## config.mk

```make
export PLATFORM = asap7
export DESIGN_NAME = load_store_unit
export DESIGN_NICKNAME = d
export VERILOG_FILES = /design/src/rtl/load_store_unit.sv
export SDC_FILE = /design/constraint.sdc
export NUM_CORES = 1
export LEC_CHECK = 0
export ABC_AREA = 1
export BUFFER_PORTS_ARGS = -buffer_cell BUFx2_ASAP7_75t_R
export CAP_MARGIN = 5
export CORE_MARGIN = 1.5
export CORE_UTILIZATION = 55
export CORNER = BC
export CTS_CLUSTER_DIAMETER = 50
export DETAILED_ROUTE_END_ITERATION = 8
export GPL_ROUTABILITY_DRIVEN = 0
export HOLD_SLACK_MARGIN = 2.0
export PLACE_DENSITY_LB_ADDON = 0.15
export REMOVE_ABC_BUFFERS = 1
export SLEW_MARGIN = 30
export SYNTH_ARGS = -nofsm -noshare
export SYNTH_HDL_FRONTEND = slang
export SYNTH_SLANG_ARGS = --single-unit
```

## constraint.sdc

```tcl
# times in ps, capacitances in fF
create_clock -name clk -period 440 [get_ports clk]
set_input_delay 44 -clock clk [delete_from_list [all_inputs] [get_ports clk]]
set_output_delay 44 -clock clk [all_outputs]
set_load 1 [all_outputs]
```

## src/rtl/load_store_unit.sv

```systemverilog
// Load/store sequencer: one lw/sw at a time into an 8-word data memory, load result returned to writeback.
// Accept->ACCESS is one cycle; loads respond the cycle after ACCESS and hold until rsp_ready.
module load_store_unit #(
    parameter int ADDR_W     = 8,
    parameter int DATA_W     = 8,
    parameter int RD_W       = 3,
    parameter int DMEM_DEPTH = 8
) (
    input  logic              clk,
    input  logic              rst_n,
    input  logic              req_valid,
    output logic              req_ready,
    input  logic              req_we,
    input  logic [ADDR_W-1:0] req_addr,
    input  logic [DATA_W-1:0] req_wdata,
    input  logic [RD_W-1:0]   req_rd,
    output logic              rsp_valid,
    input  logic              rsp_ready,
    output logic [DATA_W-1:0] rsp_rdata,
    output logic [RD_W-1:0]   rsp_rd,
    output logic              rsp_err,
    output logic [ADDR_W-1:0] mem_access_addr,
    output logic [DATA_W-1:0] mem_write_data,
    output logic              mem_write_en,
    output logic              mem_read,
    input  logic [DATA_W-1:0] mem_read_data,
    output logic              err_flag,
    input  logic              err_clr,
    output logic [7:0]        acc_cnt
);

    localparam logic [1:0] S_IDLE   = 2'd0;
    localparam logic [1:0] S_ACCESS = 2'd1;
    localparam logic [1:0] S_RESP   = 2'd2;

    localparam logic [ADDR_W:0] DEPTH_L = DMEM_DEPTH[ADDR_W:0];

    logic [1:0]        state;
    logic              lat_we;
    logic [ADDR_W-1:0] lat_addr;
    logic [DATA_W-1:0] lat_wdata;
    logic [RD_W-1:0]   lat_rd;
    logic [DATA_W-1:0] rdata_q;
    logic              rerr_q;
    logic              err_q;
    logic [7:0]        cnt_q;
    logic              in_range;
    logic              in_access;

    assign in_range  = ({1'b0, lat_addr} < DEPTH_L);
    assign in_access = (state == S_ACCESS);

    // Strobes decode straight from state so an async reset kills them at once.
    assign req_ready       = (state == S_IDLE);
    assign rsp_valid       = (state == S_RESP);
    assign mem_write_en    = in_access & lat_we & in_range;
    assign mem_read        = in_access & ~lat_we & in_range;
    assign mem_access_addr = lat_addr;
    assign mem_write_data  = lat_wdata;
    assign rsp_rdata       = rdata_q;
    assign rsp_rd          = lat_rd;
    assign rsp_err         = rerr_q;
    assign err_flag        = err_q;
    assign acc_cnt         = cnt_q;

    always_ff @(posedge clk or negedge rst_n) begin
        if (!rst_n) begin
            state     <= S_IDLE;
            lat_we    <= 1'b0;
            lat_addr  <= '0;
            lat_wdata <= '0;
            lat_rd    <= '0;
            rdata_q   <= '0;
            rerr_q    <= 1'b0;
        end else begin
            case (state)
                S_IDLE: begin
                    if (req_valid) begin
                        lat_we    <= req_we;
                        lat_addr  <= req_addr;
                        lat_wdata <= req_wdata;
                        lat_rd    <= req_rd;
                        state     <= S_ACCESS;
                    end
                end
                S_ACCESS: begin
                    if (lat_we) begin
                        state <= S_IDLE;
                    end else begin
                        rdata_q <= in_range ? mem_read_data : '0;
                        rerr_q  <= ~in_range;
                        state   <= S_RESP;
                    end
                end
                S_RESP: begin
                    if (rsp_ready) begin
                        state <= S_IDLE;
                    end
                end
                default: state <= S_IDLE;
            endcase
        end
    end

    // A fresh out-of-range access outranks a simultaneous clear.
    always_ff @(posedge clk or negedge rst_n) begin
        if (!rst_n) begin
            err_q <= 1'b0;
            cnt_q <= 8'd0;
        end else begin
            if (in_access && !in_range) begin
                err_q <= 1'b1;
            end else if (err_clr) begin
                err_q <= 1'b0;
            end
            if (in_access && in_range) begin
                cnt_q <= cnt_q + 8'd1;
            end
        end
    end

endmodule

```

==> results of run 1 <==
-- per-stage QoR --
| stage | cell area [µm²] | total power, mW |
|---|---|---|
| floorplan | 28.9 | 0.421 |
| global placement | 35.6 | 0.507 |
| detailed placement | 35.6 | 0.507 |
| CTS | 36.4 | 0.587 |
| global route | 36.4 | 0.605 |
| finish | 36.4 | 0.583 |
-- how the worst max path moves through the flow --
| stage | start | endpoint | slack (ps) | cells past startpoint |
|---|---|---|---|---|
| 6_report | state[1] | mem_read | 207 | 5 |
| 5_1_grt | mem_access_addr[6] | mem_read | 199 | 5 |
| 4_1_cts | state[1] | mem_read | 207 | 5 |
| 3_5_place_dp | state[1] | mem_read | 254 | 5 |
| 3_3_place_gp | state[1] | mem_write_data[4] | 215 | 3 |
| 2_1_floorplan | state[1] | lat_we | 228 | 3 |
-- cells by family (layout without fill, tap and decap cells) --
kind of cell	after synthesis	count (layout)
compound gates	36	36
other cells	1	40
flops	40	40
buf+inv	50	126
simple gates	50	50
xor+xnor	5	5
-- worst max-delay path: cells and delay by family, from the launching register on --
| family | cells | cell delay [ps] |
|---|---|---|
| flops | 1 | 59 |
| simple gates | 3 | 56 |
| buf+inv | 2 | 32 |
-- final cells by class --
| cell class | count | area (µm²) | area share [%] |
|---|---|---|---|
| Inverter | 45 | 2.07 | 5.68 |
| Tie cell | 40 | 1.75 | 4.80 |
| Timing Repair Buffer | 73 | 5.32 | 14.6 |
| Tap cell | 50 | 1.46 | 4.00 |
| Multi-Input combinational cell | 91 | 9.89 | 27.1 |
| Clock buffer | 7 | 0.714 | 1.96 |
| Sequential cell | 40 | 15.2 | 41.6 |
| Clock inverter | 1 | 0.0729 | 0.200 |
-- power by group --
part           internal (mW)  leakage (nW)  switching, mW
registers              0.199          4.39         0.0493
clock network         0.0370         0.571         0.0446
logic                  0.129          10.8          0.124
-- registers in the layout, indices dropped and copies added, names as in the netlist --
register / count
rsp_err: 1
mem_access_addr: 8
err_flag: 1
acc_cnt: 8
lat_we: 1
mem_write_data: 8
rsp_rd: 3
state: 2
rsp_rdata: 8
-- cells in the mapped netlist, drive strengths merged --
library cell	n
BUF	5
NAND2	8
AND3	1
OA21	2
XOR2	5
NOR3	3
TIEHI	1
NAND3	4
AO21	22
AO22	8
NOR2	32
DFFASRHQN	40
AOI21	2
OAI21	1
AO32	1
AND2	2
INV	45
-- layer usage --
metal  up-vias  global-route usage, %  part of all wire (%)
M1         735                      -                     -
M2        1009                   12.3                    34
M3         125                   12.3                    48
M4          47                   4.27                    11
M5           0                   2.71                   6.4
M6           0                      0                     0
M7           -                      0                     0
-- layout by cell type, fill, tap and decap left out, types with 5 or more instances in the layout --
cell and count:
XOR2x2 5, AO22x2 8, BUFx2 78, DFFASRHQNx1 40, NAND2x1 6, AO21x1 22
NOR2x1 29, TIEHIx1 40, INVx1 41
==> results.txt, run 1 <==
- Final period demand of the worst path: 233 ps
- Worst hold endpoint: rsp_rdata[5]
- # diodes: 0
* Number of endpoints failing setup at the final stage: 0
- The endpoint identified for the worst register-to-register timing path is mem_write_data[4].
- Origin of the critical flop-to-flop path: state[1]
- Count of unresolved DRC violations after routing: 0
- Number of placement rows: 25
- Hold repair after CTS inserted 0 buffers.
- Cell with the largest stage delay on the worst path: DFFASRHQNx1
* Vertical die dimension: about 10 µm
- In this run the worst path has a maximum fanout of 10.
* Area fraction in and, or, nand and nor cells after synthesis: 19.3%
- Unrepaired setup endpoints after global routing: no
- Global-route wire length before repair: ~820 µm
* Layout Skew: 3.16 ps
* Clock Root Buffer: BUFx2
* Starting density of the core: 58.2%
- TritonCTS built the clock tree.
* H-tree depth: 2
- Port bufs: 73
- DIE AREA: 102 µm²
- Post-Route Hold Slack: 13.2 ps
* Data arrival time of the critical path: ~190 ps
- Highest Clock Rate: 4280 MHz
- Number of endpoints with negative hold slack in the final report: 0
- Filler Cell Count: 254
* Average detailed-routed wire length per instance: 1.49 µm
- The netlist uses 24 different library cells.
- The worst setup path is captured at an output pin.
- In this design, the stage delay of the slowest critical-path cell is 60 ps.
* Detailed-router iteration count before antenna repair: 2
- The synthesized netlist devotes 2.91% of its cell area to XOR and XNOR gates.
* TritonCTS Buffers: 5
- Top-area cell type share of the netlist area: roughly 55%
- Wire length reported by the detailed router: 517 µm
* Post-CTS clock slew at the launch and capture registers of the worst setup and hold paths: 26 ps
* Syn Inst Count: about 180
* Post-synthesis instance area: 27.6 µm²
- Worst hold start: mem_read_data[5]
- Kind of critical path: flip-flop to output pin
- The flow ran to the end, and the final reports show no timing, DRC or antenna violations.
- Net count reported at finish: 329
* Detailed-routing wirelength on M2: 174 µm
* Post-Layout Cell Count: about 350
- For the pin with the worst max-slew slack, the measured transition is 135 ps.
- Global routing used roughly 6.4% of the available tracks across all layers.
* Skew-Pair Late Insertion Delay: 39 ps
* Setup Total Neg Slack: 0 ps
* Area added between synthesis and finish: 32.2%
- IR analysis of the VDD net gives a maximum drop of roughly 3.4 mV.
* M4 Wirelength: 59 µm
- Total half-perimeter wirelength after legalization and detailed placement: slightly above 400 µm
- The via count of the first global-routing pass is 1783.
* Cell taking the most area after synthesis: DFFASRHQNx1
- After layout, the worst setup slack is 207 ps.
- For this run the aggregate overflow at the end of global routing stands at 0.
- After the first detailed-routing iteration, the DRC count stood at 35.
* Amount of wire on M3 after detailed routing: approximately 250 µm
- The number of max-slew violations in the final report was 0.
- The synthesized netlist devotes 0% of its cell area to adder and majority cells.
- Headroom to the max-slew limit: 57.8%
* Average cell area after synthesis: 0.151 µm²
- Among the stages of the critical path, the cell type that occurs most often is NOR2x2.
* Main combinational cell family by area after synthesis: simple AND/OR/NAND/NOR gates
* Share of layout cells above drive strength 1: 36.7%
- Measured on the finished design, the core utilization comes to 76.9%.
* Register area share after synthesis: about 55%
- Synthesized-area fraction occupied by ao, oa, aoi and oai cells: 13.7%
* Number of primary I/O pins: 74
- Pin count of the biggest net entering global routing: between 40 and 50
- Count of cells along the worst hold path: 2
- After detailed routing, the number of vias per cell comes to ~5.5.
- Prior to clock tree synthesis, the placed netlist has a worst setup slack of 254 ps.
* Critical path startpoint category: flip-flop
* Period utilization: 53.1%
- The synthesized design contains 40 register bits.
- Worst hold path type: input port to flip-flop
* Power Dens Cells: 16000 nW/µm²
- The tool flagged a number of max-cap violations equal to 0.
- Total vias in the final route: roughly 1900
* Placeable core area: between 40 and 50 µm²
- Number of setup buffers added after CTS: 0
- The signal on the critical path passes through NAND2x2, NOR2x2, INVx4, NOR2x2, BUFx2.
- TritonCTS sink count: 40
- The worst register-to-register path has a setup slack of 257 ps.
* Leakage power total: roughly 16 nW
- For the worst flop-to-flop path, the logic depth is 3.
* ANT nets after route: 0
- After synthesis, the cell types taking the most area are DFFASRHQNx1 (55%), NOR2x1 (9.2%), AO21x1 (7.0%).
- X dimension of the die: 10.1 µm
* CP required: 396 ps
* Warnings, synthesis: 1
- # placed instances: 339
- Number of instances resized during post-cts repair: 0
- Maximum number of buffers from clock root to sink: 2
(Power assumes the default switching activity.)
==> run 2, diff against run 1 <==
Settings changed: CORE_UTILIZATION 55 to 46.
Clock period 440 ps to 210 ps, I/O delays scaled along.
==> results.txt, run 2 (same netlist as run 1, synthesis figures left out) <==
- The clock tree buffer depth came to 2 (unchanged).
- Clock tree from TritonCTS: done (unchanged)
* Number of instances resized during post-cts repair: 0 (unchanged)
* DIE AREA: 115 µm² (was 102 µm²)
- The startpoint of the lowest-slack hold path was req_rd[0] (was mem_read_data[5]).
* # placed instances: 346 (was 339)
- Post-Layout Cell Count: 413 (was 347)
* Post-Route Hold Slack: 3.22 ps (was 13.2 ps)
- Setup crit end kind: output pin (unchanged)
- Number of global-route vias before repair: 1969 (was 1783)
- The pin count of the biggest net entering global routing is 41 (was 42).
- 1st-iter DRT viols: 44 (was 35)
- Post-CTS clock slew at the launch and capture registers of the worst setup and hold paths: 29 ps (was 26 ps)
- The via count came to 2135 (was 1916).
- The count of port buffers added during placement was 73 (unchanged).
* Number of endpoints with negative hold slack in the final report: 0 (unchanged)
- The worst setup path startpoint is mem_access_addr[7] (was state[1]).
- The total power per unit cell area was 30600 nW/µm² (was 16000 nW/µm²).
* Number of placement rows: 28 (was 25)
- Post-layout instance area: 41.1 µm² (was 36.4 µm²)
- The type of the most critical hold path was input port to flip-flop (unchanged).
- The slack of the worst reg-to-reg path was 32 ps (was 257 ps).
- The mean number of vias per cell came to 5.17 (was 5.52).
- The worst path required time is 189 ps (was 396 ps).
- The clock skew was 4.81 ps (was 3.16 ps).
* Count of cells along the worst hold path: 3 (was 2)
- Number of cells traversed by the worst register-to-register path: 4 (was 3)
- The final net count came to 389 (was 329).
- Number of endpoints failing setup at the final stage: 0 (unchanged)
- Wire length reported by the detailed router: 573 µm (was 517 µm)
* TritonCTS sink count: 40 (unchanged)
* Global-route wire length before repair: 883 µm (was 823 µm)
- X dimension of the die: 10.7 µm (was 10.1 µm)
* Leakage power total: 18.7 nW (was 15.8 nW)
- The final antenna-violating net count came to 0 (unchanged).
* Most common cell after layout, fill and taps aside: BUFx2 (unchanged)
- The M3 track utilization from global routing was 11.6% (was 12.3%).
* Final period demand of the worst path: 196 ps
- The fraction of layout instances using a drive strength above 1 came to 47.1% (was 36.7%).
- The path type of the worst setup path is flip-flop to output pin (unchanged).
* Origin of the critical flop-to-flop path: state[1] (unchanged)
- The clock tree root buffer cell was BUFx2 (unchanged).
* Starting density of the core: 47.2% (was 58.2%)
- Skew-Pair Late Insertion Delay: 40 ps (was 39 ps)
- The wire length per cell after detailed routing was 1.39 µm (was 1.49 µm).
- Unrepaired setup endpoints after global routing: no (unchanged)
* Worst hold endpoint: rsp_rd[0] (was rsp_rdata[5])
* Placeable core area: 58.4 µm² (was 47.4 µm²)
- Data arrival time of the critical path: 175 ps (was 189 ps)
- The number of antenna cells inserted was 0 (unchanged).
- The maximum fanout along the worst path is 7 (was 10).
- The slew at the pin with the worst max-slew slack is 130 ps (was 135 ps).
- The total design power is 1.25 mW (was 0.583 mW).
* Highest Clock Rate: 5100 MHz
- Top library cells by usage in the layout, fill and taps aside: BUFx2 (131), INVx1 (41), DFFASRHQNx1 (40), TIEHIx1 (40), NOR2x1 (29) (was BUFx2 (78), INVx1 (41), DFFASRHQNx1 (40), TIEHIx1 (40), NOR2x1 (29)).
* M4 GRT Util: 3.67% (was 4.27%)
- Status: complete, no violations (unchanged).
- Max Transition Viols Final: 0 (unchanged)
- Total half-perimeter wirelength after legalization and detailed placement: 406 µm (was 413 µm)
* Detailed-router iteration count before antenna repair: 2 (unchanged)
* H-tree depth: 2 (unchanged)
- Overflow left after global routing: 0 (unchanged)
- Area added between synthesis and finish: 49.0% (was 32.2%)
- In the finished design, the share of the clock period the worst path needs comes to ~93%.
- The number of buffers created by CTS came to 5 (unchanged).
* Number of max-capacitance violations reported: 0 (unchanged)
- The DRC violations left is 0 (unchanged).
- The most used routing layer was M2 (was M3).
* Vertical die dimension: 10.7 µm (was 10.1 µm)
- Total routing resource utilization after global routing: 6.05% (was 6.41%)
- IR Drop Worst-Case VDD: 6.75 mV (was 3.44 mV)
- Global Route M2 Usage: 12.1% (was 12.3%)
- Critical path startpoint category: flip-flop (unchanged)
- The number of primary I/O pins was 74 (unchanged).
* Worst r2r dst: mem_write_data[4] (unchanged)
- The tightest slew margin relative to the limit is 59.4% (was 57.8%).
- Area post-placement: 36.0 µm² (was 35.6 µm²)
## run 2: how the worst max path moves through the flow
stage / slack (ps) / cells past startpoint / to
final: 14 / 5 / mem_write_en
after global routing: 6 / 5 / mem_write_en
after CTS: 2 / 5 / mem_read
after detailed placement: 42 / 5 / acc_cnt[5]
after global placement: 45 / 5 / acc_cnt[5]
after floorplan: -2 / 3 / lat_we
## run 2: area by class of cell
cell class	instances	area, µm²
clock inverters	1	0.0875
repair buffers	133	9.87
clock buffers	7	0.612
fillers	326	17.3
well taps	56	1.63
multi-input cells	91	9.87
tie cells	40	1.75
inverters	45	2.07
flip-flops and latches	40	15.2
## run 2: repair_timing
| item | in CTS | in global routing |
|---|---|---|
| endpoints found under the setup margin | 1 | 1 |
| pin swaps | 0 | 1 |
| hold buffers | 38 | 14 |
| setup buffers | 1 | 6 |
| endpoints found under the hold margin | 30 | 15 |
## run 2: critical path: stages (launching register included)
cell and delay [ps]:
DFFASRHQNx1 56, NAND2x2 17, NOR2x2 13, NAND3x2 21, NOR2x1 10, BUFx2 16
## run 2: metal layers
layer	wire length [µm]	part of all wire, %
M7	0	0
M6	0	0
M5	32	5.6
M4	68	12
M3	275	48
M2	195	34
## run 2: stage by stage
stage / util (%) / setup slack, ps / TNS, ps
after CTS: 67.7 / 2.24 / 0
after floorplan: - / -1.60 / -32.1
after global placement: 61.6 / 44.6 / 0
after detailed placement: 61.6 / 42.5 / 0
after global routing: 70.3 / 6.48 / 0
final: 70.3 / 13.8 / 0
## run 2: where the power goes
part,internal [mW],switching [mW]
combinational,0.306,0.277
clock,0.0627,0.0942
sequential,0.416,0.0977
total,0.785,0.469
==> run 3, diff against run 2 <==
Settings changed: ABC_AREA 1 to 0, CAP_MARGIN 5 to default, CORE_UTILIZATION 46 to 45.
==> results.txt, run 3 <==
- The initial cell density of the core is 47.0% (was 47.2%).
- X dimension of the die: 10.6 µm (was 10.7 µm)
* Top library cells by usage in the layout, fill and taps aside: BUFx2 (131), DFFASRHQNx1 (40), TIEHIx1 (40) (was BUFx2 (131), INVx1 (41), DFFASRHQNx1 (40), TIEHIx1 (40), NOR2x1 (29))
- Max Transition Viols Final: 0 (unchanged)
* Count of unresolved DRC violations after routing: 0 (unchanged)
* Net count reported at finish: 370 (was 389)
* Number of global-route vias before repair: 1957 (was 1969)
- The area of the mapped netlist came to 25.9 µm² (was 27.6 µm²).
- Warnings, synthesis: 1 (unchanged)
- The worst path required time is 189 ps (about the same).
* Critical path peak fanout: 10 (was 7)
- The nature of the critical path endpoint is an output pin (unchanged).
- The number of primary I/O pins came to 74 (unchanged).
- Syn Inst Count: 166 (was 182)
* Data arrival time of the critical path: 183 ps (was 175 ps)
- Skew-Pair Late Insertion Delay: 39 ps (was 40 ps)
- Critical path startpoint category: flip-flop (unchanged)
- The clock skew is 3.42 ps (was 4.81 ps).
- The die area is 112 µm² (was 115 µm²).
- TritonCTS Buffers: 5 (unchanged)
* Area post-placement: 34.1 µm² (was 36.0 µm²)
* Number of endpoints with negative hold slack in the final report: 1 (was 0)
- Post-Route Hold Slack: -1.31 ps (was 3.22 ps)
- The part of the Yosys area used for sequential elements came to 58.6% (was 55.0%).
- The core box area came to 55.1 µm² (was 58.4 µm²).
* Area added between synthesis and finish: 52.3% (was 49.0%)
- The count of fill cells added during filler insertion came to 283 (was 326).
* Total routing resource utilization after global routing: 6.20% (was 6.05%)
- Worst hold path type: input port to async pin (was input port to flip-flop)
- Average detailed-routed wire length per instance: 1.45 µm (was 1.39 µm)
* Highest Clock Rate: 4910 MHz (was 5100 MHz)
* Average cell area after synthesis: 0.156 µm² (was 0.151 µm²)
- The final worst-path cycle share was 97.0% (was 93.4%).
* Share of layout cells above drive strength 1: 45.0% (was 47.1%)
* Total vias in the final route: 2065 (was 2135)
- The wire length of the first global-routing pass was 888 µm (was 883 µm).
- Leakage power total: 17.7 nW (was 18.7 nW)
- Final period demand of the worst path: 204 ps (was 196 ps)
* Post-CTS clock slew at the launch and capture registers of the worst setup and hold paths: 28 ps (was 29 ps)
- The number of search-and-repair iterations in the first detailed-routing pass came to 4 (was 2).
- Clock tree from TritonCTS: done (unchanged)
- The path type of the worst setup path is flip-flop to output pin (unchanged).
- The clock tree buffer depth was 2 (unchanged).
- The vertical die dimension was 10.6 µm (was 10.7 µm).
- The post-detailed-placement half-perimeter wirelength came to 393 µm (was 406 µm).
* Share of synthesized registers carrying an async set or reset: 100% (unchanged)
- Status: finished, violations left (was complete, no violations)
- Power Dens Cells: 31900 nW/µm² (was 30600 nW/µm²)
- Number of endpoints failing setup at the final stage: 0 (unchanged)
- Number of max-capacitance violations reported: 0 (unchanged)
* Pin count of the biggest net entering global routing: 42 (was 41)
- The final reports fail on negative hold slack.
* Number of distinct library cells after synthesis: 24 (unchanged)
- The most used flip-flop cell after synthesis was DFFASRHQNx1 (unchanged).
- The slew at the pin with the worst max-slew slack was 131 ps (was 130 ps).
- The total routed wirelength is 568 µm (was 573 µm).
- The post-synthesis cell type with the largest combined area is DFFASRHQNx1 (unchanged).
- Port bufs: 73 (unchanged)
* H-tree depth: 2 (unchanged)
* ANT nets after route: 0 (unchanged)
* Post-layout instance area: 39.4 µm² (was 41.1 µm²)
- 1st-iter DRT viols: 69 (was 44)
* TritonCTS sink count: 40 (unchanged)
* Share of the core filled with cells: 71.5% (was 70.3%)
- Most common cell after layout, fill and taps aside: BUFx2 (unchanged)
- The remaining global-route overflow is 0 (unchanged).
- Leading cell type by number of instances after synthesis: DFFASRHQNx1 (was INVx1)
- Via density per instance: 5.27 (was 5.17)
- Unrepaired setup endpoints after global routing: no (unchanged).
- Clock Root Buffer: BUFx2 (unchanged)
- Number of placement rows: 27 (was 28)
* List of most frequent post-synthesis cells: DFFASRHQNx1 (40), INVx1 (39), NOR2x1 (22) (was INVx1 (41), DFFASRHQNx1 (40), NOR2x1 (29))
* Top-area cell type share of the netlist area: 58.6% (was 55.0%)
* Top cells by area, synth: DFFASRHQNx1 (59%), NOR2x1 (7.4%), AO21x1 (6.8%) (was DFFASRHQNx1 (55%), NOR2x1 (9.2%), AO21x1 (7.0%))
- The tightest slew margin relative to the limit is 59.1% (was 59.4%).
- Yosys reg bits: 40 (unchanged)
- # diodes: 0 (unchanged)
* IR Drop Worst-Case VDD: 6.13 mV (was 6.75 mV)
## run 3: cell families (layout without fill, tap and decap cells)
family	after synthesis	count (layout)	share of synthesized area, %
xor gates and xnor gates	7	7	4.56
buffers and inverters	47	180	8.90
other	1	40	0.169
DFF	40	40	58.6
and+or+nand+nor	40	40	15.7
AOI/OAI and AO/OA	31	31	12.2
## run 3: report_power, final
part	internal, mW	total (mW)	switching [mW]	leakage [nW]
combinational	0.295	0.530	0.235	12.4
sequential	0.419	0.518	0.0996	4.39
clock	0.118	0.210	0.0922	0.826
total	0.832	1.26	0.426	17.7
## run 3: worst max-delay path, stage by stage, from the launching register on
cell	delay, ps
DFFASRHQNx1	50
AND5x2	36
AND4x2	38
BUFx2	19
## run 3: repair_timing
action	4_1_cts	5_1_grt
setup endpoints to repair	1	1
pin swaps	0	0
hold buffers	34	19
resized for setup	1	0
endpoints found under the hold margin	30	19
setup buffers	0	5
## run 3: final cells by class
class	instances	area, µm²	share of cell area (%)
repair buffers	132	9.77	24.8
flip-flops and latches	40	15.2	38.5
clock buffers	8	1.01	2.55
inverters	40	1.76	4.47
well taps	54	1.57	3.99
multi-input cells	78	8.40	21.3
tie cells	40	1.75	4.44
## run 3: final timing paths
path	startpoint	to	slack, ps	cells after the start
min in group clk	mem_read_data[6]	rsp_rdata[6]	4	3
hold / removal	rst_n	acc_cnt[4]	-1	1
setup reg to reg	state[1]	mem_write_data[5]	42	4
setup / recovery	mem_access_addr[5]	mem_read	6	3
max in group asynchronous	rst_n	state[0]	181	1
hold reg to reg	err_flag	err_flag	39	1
## run 3: metal layers
layer | global-route usage, % | vias to the layer above | wire (µm)
M5 | 3.13 | 0 | 44
M4 | 3.28 | 47 | 55
M6 | 0 | 0 | 0
M7 | 0 | - | 0
M2 | 12.1 | 1089 | 196
M3 | 12.0 | 121 | 271
M1 | - | 808 | -
## run 3: stage by stage
step,setup TNS [ps],std cells,total power [mW],setup WS [ps]
2_1_floorplan,-115,198,0.826,-5.77
3_3_place_gp,0,326,1.01,43.3
3_5_place_dp,0,326,1.01,42.1
4_1_cts,0,368,1.23,1.94
5_1_grt,0,392,1.31,0.0524
6_report,0,392,1.26,6.22
